### src/rtl/seq_detector_param.sv
// Parametrised serial bit-pattern detector with Mealy and Moore match strobes,
// optional overlapping detection, synchronous clear and a saturating match counter.
`timescale 1ns/1ps

module seq_detector_param #(
  parameter int unsigned PAT_W   = 4,
  parameter              PATTERN = 4'b1011,
  parameter bit          OVERLAP = 1'b1,
  parameter int unsigned CNT_W   = 8
) (
  input  logic             clk,
  input  logic             rstn,
  input  logic             din,
  input  logic             din_valid,
  input  logic             clear,
  output logic             dout_mealy,
  output logic             dout_moore,
  output logic [CNT_W-1:0] match_cnt
);

  localparam int unsigned FILL_W = $clog2(PAT_W + 1);
  localparam logic [PAT_W-1:0] PAT = PAT_W'(PATTERN);
  localparam logic [FILL_W-1:0] FILL_FULL = FILL_W'(PAT_W);
  localparam logic [FILL_W-1:0] FILL_ARM  = FILL_W'(PAT_W - 1);

  // Reject unsupported pattern lengths and mis-sized patterns at elaboration
  if (PAT_W < 2 || PAT_W > 16) begin : g_bad_pat_w
    $fatal(1, "seq_detector_param: PAT_W must be within 2..16");
  end
  if ($bits(PATTERN) != PAT_W) begin : g_bad_pattern
    $fatal(1, "seq_detector_param: PATTERN must be exactly PAT_W bits wide");
  end

  logic [PAT_W-1:0]  hist;
  logic [PAT_W-1:0]  window;
  logic [FILL_W-1:0] fill;
  logic              hit;

  // Candidate window and match term; fill guard masks stale or reset-zero history
  always_comb begin
    window = {hist[PAT_W-2:0], din};
    hit    = rstn & ~clear & din_valid & (fill >= FILL_ARM) & (window == PAT);
  end

  // Same-cycle match strobe
  always_comb begin
    dout_mealy = hit;
  end

  // Bit history and fill count; clear wins over an accepted bit
  always_ff @(posedge clk or negedge rstn) begin
    if (!rstn) begin
      hist <= '0;
      fill <= '0;
    end else if (clear) begin
      hist <= '0;
      fill <= '0;
    end else if (din_valid) begin
      hist <= window;
      if (hit && !OVERLAP) begin
        fill <= '0;
      end else if (fill != FILL_FULL) begin
        fill <= fill + FILL_W'(1);
      end
    end
  end

  // Registered match strobe, one cycle behind the Mealy strobe
  always_ff @(posedge clk or negedge rstn) begin
    if (!rstn) begin
      dout_moore <= 1'b0;
    end else begin
      dout_moore <= hit;
    end
  end

  // Saturating match counter
  always_ff @(posedge clk or negedge rstn) begin
    if (!rstn) begin
      match_cnt <= '0;
    end else if (clear) begin
      match_cnt <= '0;
    end else if (hit && (match_cnt != {CNT_W{1'b1}})) begin
      match_cnt <= match_cnt + CNT_W'(1);
    end
  end

endmodule

### config.mk
export PLATFORM = ihp-sg13g2
export DESIGN_NAME = seq_detector_param
export DESIGN_NICKNAME = d
export VERILOG_FILES = /design/src/rtl/seq_detector_param.sv
export SDC_FILE = /design/constraint.sdc
export NUM_CORES = 1
export LEC_CHECK = 0
export BUFFER_PORTS_ARGS = -buffer_cell sg13g2_buf_2
export CORE_AREA = 24 24 87 90
export CTS_CLUSTER_SIZE = 4
export DETAILED_ROUTE_END_ITERATION = 8
export DIE_AREA = 0 0 111 114
export PLACE_DENSITY = 0.57
export SLEW_MARGIN = 20
export SYNTH_ARGS = -nofsm -noshare
export SYNTH_HDL_FRONTEND = slang
export SYNTH_SLANG_ARGS = --single-unit
### constraint.sdc
create_clock -name clk -period 1 [get_ports clk]
set_input_delay 0.05 -clock clk [delete_from_list [all_inputs] [get_ports clk]]
set_output_delay 0.05 -clock clk [all_outputs]
set_load 0.05 [all_outputs]
* After elaboration in Yosys (flattened, before gate mapping)
Index checks and enable logic that the tools add are counted.
** Storage, ports and cells
- Word-level logic and storage cells :: 27
- Input port bits :: 5
- Output and inout port bits :: 10
- Register bits after elaboration :: 15
** Cells by class
- Order comparisons :: 1
- Muxes and demuxes :: 7
- Add/subtract/negate cells :: 2
- Eq/ne operators :: 3
- Reductions and logical operators :: 5
- Bitwise operators :: 5
** Operator list (number)
- two-way mux 8 bit :: 2
- two-way mux 3 bit :: 5
- adder 8 x 1 -> 8 bit, second input constant :: 1
- inequality test 8 bit, second input constant :: 1
- nonzero test 2 bit :: 3
- bitwise AND 1 bit :: 4
- equality test 4 bit, second input constant :: 1
- adder 3 x 1 -> 3 bit, second input constant :: 1
- >= comparator 3 x 2 -> 1 bit, second input constant :: 1
- inequality test 3 bit, second input constant :: 1
- AND reduction 2 bit :: 1
- logical AND 1 bit :: 1
- NOT 1 bit :: 1

* Longest topological paths before layout
Gate-level depths: netlist of run 1.
- Depth in word-level cells :: 8
- Depth in mapped cells :: 5
- Depth with buffers taken out :: 5

* Worst setup path after synthesis of run 1
Ideal clock, no wire load.
- Kind :: register to register
- From :: reg match_cnt[0]
- To :: reg match_cnt[6]
- Path slack :: -0.105 ns
- Required time :: 0.874 ns
- Setup time :: 0.126 ns
- Clock period less this slack :: 1.105 ns
- Data arrival time :: 0.979 ns
- Buffers on the path :: 0
- Stages on the path, launching flop included :: 5
- Cell sequence :: dfrbpq_1 > and4_1 > nand4_1 > or3_1 > a21oi_1
** On the way
- Word-level cells in the longest chain between the ends :: 3
- Elaborated cells between the ends (all ways) :: 6
- Those cells by class :: 1 x add/sub; 1 x eq/ne; 2 x mux; 2 x reduce/logical
** RTL lines
- from (decl) :: RTL line 18 : output logic [CNT_W-1:0] match_cnt
- from (signal assigned) :: RTL line 84 : match_cnt <= match_cnt + CNT_W'(1);
- adder 8 x 1 -> 8 bit / inequality test 8 bit (equally long branches) :: RTL line 84, 83
- two-way mux 8 bit / logical AND 1 bit (equally long branches) :: RTL line 83 : end else if (hit && (match_cnt != {CNT_W{1'b1}})) begin
- two-way mux 8 bit / nonzero test 2 bit (equally long branches)
Parallel ways exist; a longest one is shown, timed or not. The select of a mux whose other input is x is not followed.
A chain may end at the register's enable or synchronous reset.

* Final worst setup path of run 1
- From :: reg hist[1]
- To :: reg match_cnt[0]
** On the way
- Word-level cells in the longest chain between the ends :: 4
** RTL lines
- from (decl) :: RTL line 34 : logic [PAT_W-1:0] hist;
- from (signal assigned) :: RTL line 59 : hist <= window;
- equality test 4 bit :: RTL line 42 : hit = rstn & ~clear & din_valid & (fill >= FILL_ARM) & (window == PAT);
- bitwise AND 1 bit :: RTL line 42
- logical AND 1 bit :: RTL line 83
- nonzero test 2 bit (no line)
No other way between the ends.

==> reports/metrics.cfg, run 1 <==
[status]
run_status = finished clean

[placement]
placedInstanceArea_um2 = 1620
gp_routability_congestion = 0.513
dp.final_hpwl_um = 1920
buffer_ports.inserted = 14
place_inst = 108

[routing]
wire_per_inst_um = 22.1
drc_errors = 0
metal4WireLength_um = 34
drt-total-wl_um = 2700
drt_iter0_markers = 66
wl_metal2_um = 1480
detail-route-antenna-nets = 0
drt_pass1_iterations = 4
detailroute.wirelength.metal3_um = 1180
via_count = 693
detail_route.vias_per_cell = 5.68

[clock_network]
cts.sink_count = 15
tritoncts.num_buffers = 5
cts_clk_pin_slew_worst_paths_ns = 0.05
cts_tree = built
cts_buffer_depth = 2
cts.htree.levels = 2
clk-insertion-delay-late_ns = 0.19
clk_root_buffer_cell = buf_2

[timing]
final_setup_violation_count = 0
worstMarginPinSlew_ns = 0.241
hold_slack_final_ns = 0.0420
rsz0062_at_grt = yes
finalHoldViolations = 0
tightest_slew_margin_relative_to_the_limit_pct = 90.4
fanout_violations = 0
maxClockFrequency_ghz = 1.01
total_count_of_max_transition_violations_in_the_final_report = 0
timing.final.crit_period_ns = 0.992
skew_ns = 0.00738
final.period_utilization_pct = 99.2

[yosys]
yosys.cell_count.top_type = dfrbpq_1
yosys.area_share.simple_pct = 26.9
synthXorXnorAreaFrac_pct = 2.09
synthesis.area_um2 = 1390
synthMuxAreaShare_pct = 1.31
yosysWarnings = 1
yosysSeqAreaShare_pct = 52.9
post-synth-top-area-cell = dfrbpq_1
post_synth_main_area_contributors = dfrbpq_1 53%, a21oi_1 7.8%, o21ai_1 5.2%, nand2b_1 4.6%, nand2_1 3.1%
synth_area_per_cell_um2 = 16.9
yosysUniqueCellTypes = 20
ys.flop_type = dfrbpq_1
combinational_family_with_the_most_area_after_synthesis = simple AND/OR/NAND/NOR gates
ys_ff_latch = 15
synth.cells.most_frequent = 15 x dfrbpq_1, 12 x a21oi_1, 8 x o21ai_1, 7 x nand2b_1, 6 x nand2_1
postSynthCellCount = 82
post-synth-top-area-fraction_pct = 52.9
compound_gate_fraction_of_synth_area_pct = 13.1
postSynthNetCount = 87

[pwr]
clockPowerShare_pct = 23.0
powerDensity_nw_per_um2 = 638
total_leakage_power_uw = 0.131
proportion_of_total_power_due_to_net_switching_pct = 14.8
pwr-share-seq_pct = 72.6
p_int_uw = 968
peakVddDrop_mv = 3.32
p_total_uw = 1140
p_comb_share_pct = 4.5
power.switching_uw = 168

[hold_path]
whs_path_depth = 3
hold_path.class = primary input to flip-flop
min_delay_worst_endpoint = hist[0]
min-delay-start = din

[setup_path]
r2r_cells = 6
critical_path.startpoint = hist[1]
worst_setup_path_end_kind = flip-flop
worst-endpoint-required_ns = 1.06
r2r_start = hist[1]
cp_max_fo = 2
reg2reg_to = match_cnt[0]
timing.setup.critical_path_class = flip-flop to flip-flop
critical_path.startpoint_type = flip-flop
r2r_setup_slack_ns = 0.008
cp_data_arrival_time_ns = 1.05

[cells_and_area]
signed_area_change_from_the_synthesized_netlist_to_the_final_layout_pct = 28.1
finalInstanceArea_um2 = 1780
drive_above_1_share_pct = 30.3
num_antenna_cells = 0
fin_cells = 122
final_net_count = 126
postLayoutCoreUtil_pct = 46.8
n_fill_cell = 245
multi_input_area_um2 = 606
register_area_um2 = 753

[grt]
first_global_vias = 709
initial_antenna_violation_count = 0
gr-total-overflow = 0
global_route.usage.total_pct = 3.28
grt_max_degree = 9
first_pass_grt_wire_length_um = 4330

[floorplan]
initial_core_util_pct = 36.5
boundaryPins = 15
design.core.area_um2 = 3800
die_height_um = 114
num_rows = 16
dieWidth_um = 111
n_tap_cell = 0
die-area_um2 = 12700

[flow_run]
max_cap_viol_count = 0

## power by group through the flow
stage          Sequential, µW  Clock (µW)  Combinational (µW)
6_report                  825         261                50.7
5_1_grt                   823         306                56.0
4_1_cts                   824         271                50.5
3_5_place_dp              836           0                46.5
3_3_place_gp              835           0                45.9
2_1_floorplan             837           0                19.8
## state kept, by name (all words and copies together) (netlist names)
register and cells:
match_cnt 8, dout_moore 1, hist 3, fill 3
## worst max-delay path, cell delays in order (launching register included)
cell      delay [ns]
dfrbpq_1        0.19
nand2b_1        0.08
or4_1           0.24
buf_2           0.10
buf_2           0.07
or3_1           0.13
a21oi_1         0.07
## placed cells by master (no fill, tap or decap), drive strengths merged
| master | n |
|---|---|
| nand4 | 4 |
| nand3 | 3 |
| dlygate4sd3 | 1 |
| xor2 | 2 |
| nor3 | 1 |
| nor2b | 1 |
| and3 | 1 |
| nand2b | 7 |
| dfrbpq | 15 |
| and4 | 2 |
| or4 | 2 |
| buf | 42 |
| nand3b | 2 |
| nor2 | 5 |
| nand2 | 6 |
| o21ai | 8 |
| a21oi | 12 |
| inv | 4 |
| mux2 | 1 |
| or3 | 3 |
## cells by family after synthesis
kind of cell / after synthesis
and+or+nand+nor: 37
AOI/OAI and AO/OA: 20
DFF: 15
buffers and inverters: 7
xor gates and xnor gates: 2
muxes: 1
## repair_timing
action                     CTS  global route
pin swaps                    5             9
hold endpoints to repair     2             0
hold buffers                 1             0
setup buffers                4             1
gates resized for setup      5             5
setup endpoints to repair    3             9
## area by class of cell
cell class | count | area share (%)
inverter | 3 | 1.22
clock buffer | 7 | 3.36
timing repair buffer | 36 | 18.8
sequential | 15 | 42.3
clock inverter | 1 | 0.306
multi-input combinational | 60 | 34.0
## per-stage QoR
| stage | TNS, ns | setup slack, ns |
|---|---|---|
| finish | 0 | 0.00796 |
| global route | -0.343 | -0.0553 |
| CTS | -0.0296 | -0.0214 |
| detailed placement | 0 | 0.0172 |
| global placement | 0 | 0.0290 |
| floorplan | 0 | 0.0242 |
## routing by layer
metal | track usage, % | up-vias | share of wire (%)
Metal4 | 0 | 0 | 1.3
Metal5 | 0 | - | 0
Metal3 | 5.14 | 10 | 44
Metal2 | 8.41 | 302 | 55
Metal1 | - | 381 | -
## worst max path at each step
stage | endpoint | slack, ns | cells past startpoint
3_5_place_dp | match_cnt[2] | 0.02 | 5
5_1_grt | dout_mealy | -0.06 | 5
6_report | match_cnt[0] | 0.008 | 6
4_1_cts | match_cnt[0] | -0.02 | 6
2_1_floorplan | match_cnt[6] | 0.02 | 4
3_3_place_gp | match_cnt[1] | 0.03 | 4
Power figures use the tool's default switching activity.
==> run 2: changes to the inputs <==
--- a/config.mk
+++ b/config.mk
@@ -6,5 +6,5 @@
 export NUM_CORES = 1
 export LEC_CHECK = 0
-export BUFFER_PORTS_ARGS = -buffer_cell sg13g2_buf_2
+export BUFFER_PORTS_ARGS = -buffer_cell sg13g2_buf_4
 export CORE_AREA = 24 24 87 90
 export CTS_CLUSTER_SIZE = 4
@@ -12,5 +12,4 @@
 export DIE_AREA = 0 0 111 114
 export PLACE_DENSITY = 0.57
-export SLEW_MARGIN = 20
 export SYNTH_ARGS = -nofsm -noshare
 export SYNTH_HDL_FRONTEND = slang
==> constraint.sdc (replaced) <==
create_clock -name clk -period 1 [get_ports clk]
set_input_delay 0.05 -clock clk [delete_from_list [all_inputs] [get_ports clk]]
set_output_delay 0.05 -clock clk [all_outputs]
set_load 0.01 [all_outputs]
==> run 2 against run 1 <==
  * The run now ends with setup timing unresolved
  * Sequential share of layout area fell by 2.1 points
  * Sequential power hardly changed
  * Via count grew 2.9%
  * Core utilization increased by 1.6 points
  * Combinational power increased by 8.3%
  * Routed wire length up 6.0%
  * Cell area increased by 3.4%
  * Register-to-register slack lost 0.02 ns
  * Non-clock buffer count increased by 3
==> reports/metrics.cfg, run 2 (same netlist as run 1, synthesis figures left out) <==
[setup_path]
worst-endpoint-required_ns = 1.07  ; about the same
cp_max_fo = 4  ; +2
r2r_cells = 5  ; -1
path_buf_inv = 1  ; -1
crit_family = simple AND/OR/NAND/NOR gates
cp_slowest_cell = or4_1
timing.setup.critical_path_class = flip-flop to flip-flop
critical_path.startpoint_type = flip-flop
cp_data_arrival_time_ns = 1.08  ; +0.03 ns
path_cells = nand2b_1 > or4_1 > buf_2 > nor3_2 > mux2_1
reg2reg_to = match_cnt[2]
r2r_start = hist[1]
critPathMaxStageDelay_ns = 0.24  ; about the same
worst_setup_path_end_kind = flip-flop
r2r_setup_slack_ns = -0.009  ; -0.02 ns

[grt]
gr-total-overflow = 0  ; unchanged
first_global_vias = 721  ; +1.7%
global_route.usage.total_pct = 3.29  ; +0.0082 points
first_pass_grt_wire_length_um = 4380  ; +1.3%
grt_max_degree = 9  ; unchanged
initial_antenna_violation_count = 0  ; unchanged

[cells_and_area]
largest_reg_flops = 8  ; unchanged
fin_cells = 123  ; +0.82%
num_antenna_cells = 0  ; unchanged
biggestRegsByFlops = match_cnt: 8 flops, fill: 3 flops, hist: 3 flops
drive_above_1_share_pct = 24.4  ; -5.9 points
registers.top_by_ff_count = match_cnt
commonest_non_fill_non_tap_cells_in_the_layout = 20 x buf_1, 14 x buf_4, 12 x dfrbpq_1, 11 x a21oi_1
final_net_count = 129  ; +2.4%
layout.cells.most_common = buf_1
signed_area_change_from_the_synthesized_netlist_to_the_final_layout_pct = 32.4

[routing]
metal4WireLength_um = 60  ; +76%
drt_iter0_markers = 86  ; +30%
detailroute.wirelength.metal3_um = 1230  ; +4.2%
wl_metal2_um = 1570  ; +5.9%
drt-total-wl_um = 2860  ; +6.0%
detail_route.vias_per_cell = 5.80  ; +2.0%
via_count = 713  ; +2.9%
drc_errors = 0  ; unchanged
drt_pass1_iterations = 4  ; unchanged
wire_per_inst_um = 23.3  ; +5.2%
detail-route-antenna-nets = 0  ; unchanged

[hold_path]
min-delay-start = din
whs_path_depth = 3  ; unchanged
min_delay_worst_endpoint = hist[0]
hold_path.class = primary input to flip-flop

[floorplan]
boundaryPins = 15  ; unchanged
num_rows = 16  ; unchanged
n_tap_cell = 0  ; unchanged
dieWidth_um = 111  ; unchanged
design.core.area_um2 = 3800  ; unchanged
die_height_um = 114  ; unchanged
initial_core_util_pct = 36.5  ; unchanged
die-area_um2 = 12700  ; unchanged

[pwr]
clockPowerShare_pct = 21.5  ; -1.5 points
p_int_uw = 948  ; -2.1%
power.switching_uw = 170  ; +0.88%
pwr-share-seq_pct = 73.6  ; +1.0 points
total_leakage_power_uw = 0.131  ; about the same
peakVddDrop_mv = 6.93  ; +110%
p_comb_share_pct = 4.9  ; +0.4 points
powerDensity_nw_per_um2 = 607  ; -4.9%
proportion_of_total_power_due_to_net_switching_pct = 15.2  ; +0.38 points
p_total_uw = 1120  ; -1.7%

[timing]
fanout_violations = 0  ; unchanged
skew_ns = 0.00427  ; -0.00311 ns
timing.final.crit_period_ns = 1.01  ; +0.0169 ns
total_count_of_max_transition_violations_in_the_final_report = 0  ; unchanged
finalHoldViolations = 0  ; unchanged
final_setup_violation_count = 1  ; +1
final.period_utilization_pct = 101  ; +1.7 points
rsz0062_at_grt = yes
tightest_slew_margin_relative_to_the_limit_pct = 90.5  ; +0.14 points
maxClockFrequency_ghz = 0.991  ; -1.7%
timing.setup.tns_ns = -0.00894  ; -0.00894 ns
final_critical_path_setup_slack_ns = -0.00894  ; -0.0169 ns
worstMarginPinSlew_ns = 0.237  ; -0.00355 ns

[clock_network]
clk_root_buffer_cell = buf_2
cts.htree.levels = 2  ; unchanged
clk-insertion-delay-late_ns = 0.18  ; about the same
cts_tree = built
tritoncts.num_buffers = 5  ; unchanged
cts.sink_count = 15  ; unchanged
cts_clk_pin_slew_worst_paths_ns = 0.05  ; about the same
cts_buffer_depth = 2  ; unchanged

[flow_run]
max_cap_viol_count = 0  ; unchanged

[placement]
gp_routability_congestion = 0.506  ; -1.2%
buffer_ports.inserted = 14  ; unchanged
place_inst = 111  ; +2.8%
dp.final_hpwl_um = 2070  ; +7.9%

[status]
run_status = complete, but fails checks
violations_in_the_final_reports = setup timing

run 2: cell count changes in the layout (fill, tap and decap cells not counted):
cell      previous run  this run
buf_4                0        14
buf_1               18        20
a21oi_1             12        11
dfrbpq_2            10         3
dfrbpq_1             5        12
buf_8                2         1
buf_2               22         8
a21oi_2              0         1
run 2: worst max path at each step:
stage,to,depth (start not counted),startpoint
6_report,match_cnt[2],5,hist[1]
5_1_grt,match_cnt[2],5,hist[2]
4_1_cts,dout_mealy,5,hist[2]
3_5_place_dp,match_cnt[6],5,hist[1]
3_3_place_gp,match_cnt[5],5,hist[1]
2_1_floorplan,match_cnt[2],5,hist[1]
run 2: what timing repair did:
action	CTS	global route
hold endpoints to repair	1	0
cloned	0	0
hold buffers	1	0
pin swaps	3	4
setup buffers	1	5
setup endpoints to repair	5	9
gates resized for setup	2	10
run 2: per-stage QoR:
step | setup WS, ns | hold WS, ns | util [%] | cell area (µm²)
floorplan | 0.0549 | 0.103 | - | 1390
global placement | 0.0217 | 0.186 | 44.6 | 1700
detailed placement | -0.00908 | 0.189 | 44.6 | 1700
CTS | -0.0130 | 0.0398 | 46.8 | 1780
global route | -0.0527 | 0.0324 | 48.4 | 1840
finish | -0.00894 | 0.0415 | 48.4 | 1840
run 2: worst reg2reg max path: stages (launching register included):
cell and delay [ns]:
dfrbpq_2 0.19, nand2b_1 0.08, or4_1 0.24, buf_2 0.11, nor3_2 0.10, mux2_1 0.18
run 2: power groups by stage:
stage	clock network (µW)	logic [µW]	registers, µW
after CTS	247	53.8	821
after global routing	277	60.9	821
after global placement	0	49.4	834
final	240	54.9	823
after detailed placement	0	50.9	834
after floorplan	0	19.8	836
run 2: area by class of cell:
class                           instances  area, µm²
Timing Repair Buffer                   39        415
Clock inverter                          1       5.44
Fill cell                             233       1960
Inverter                                3       21.8
Multi-Input combinational cell         60        611
Clock buffer                            5       45.4
Sequential cell                        15        740
run 2: per-layer routing:
layer / part of all wire, % / up-vias / global-route usage, %
Metal4: 2.1 / 0 / 0
Metal1: - / 383 / -
Metal3: 43 / 12 / 4.92
Metal5: 0 / - / 0
Metal2: 55 / 318 / 8.75
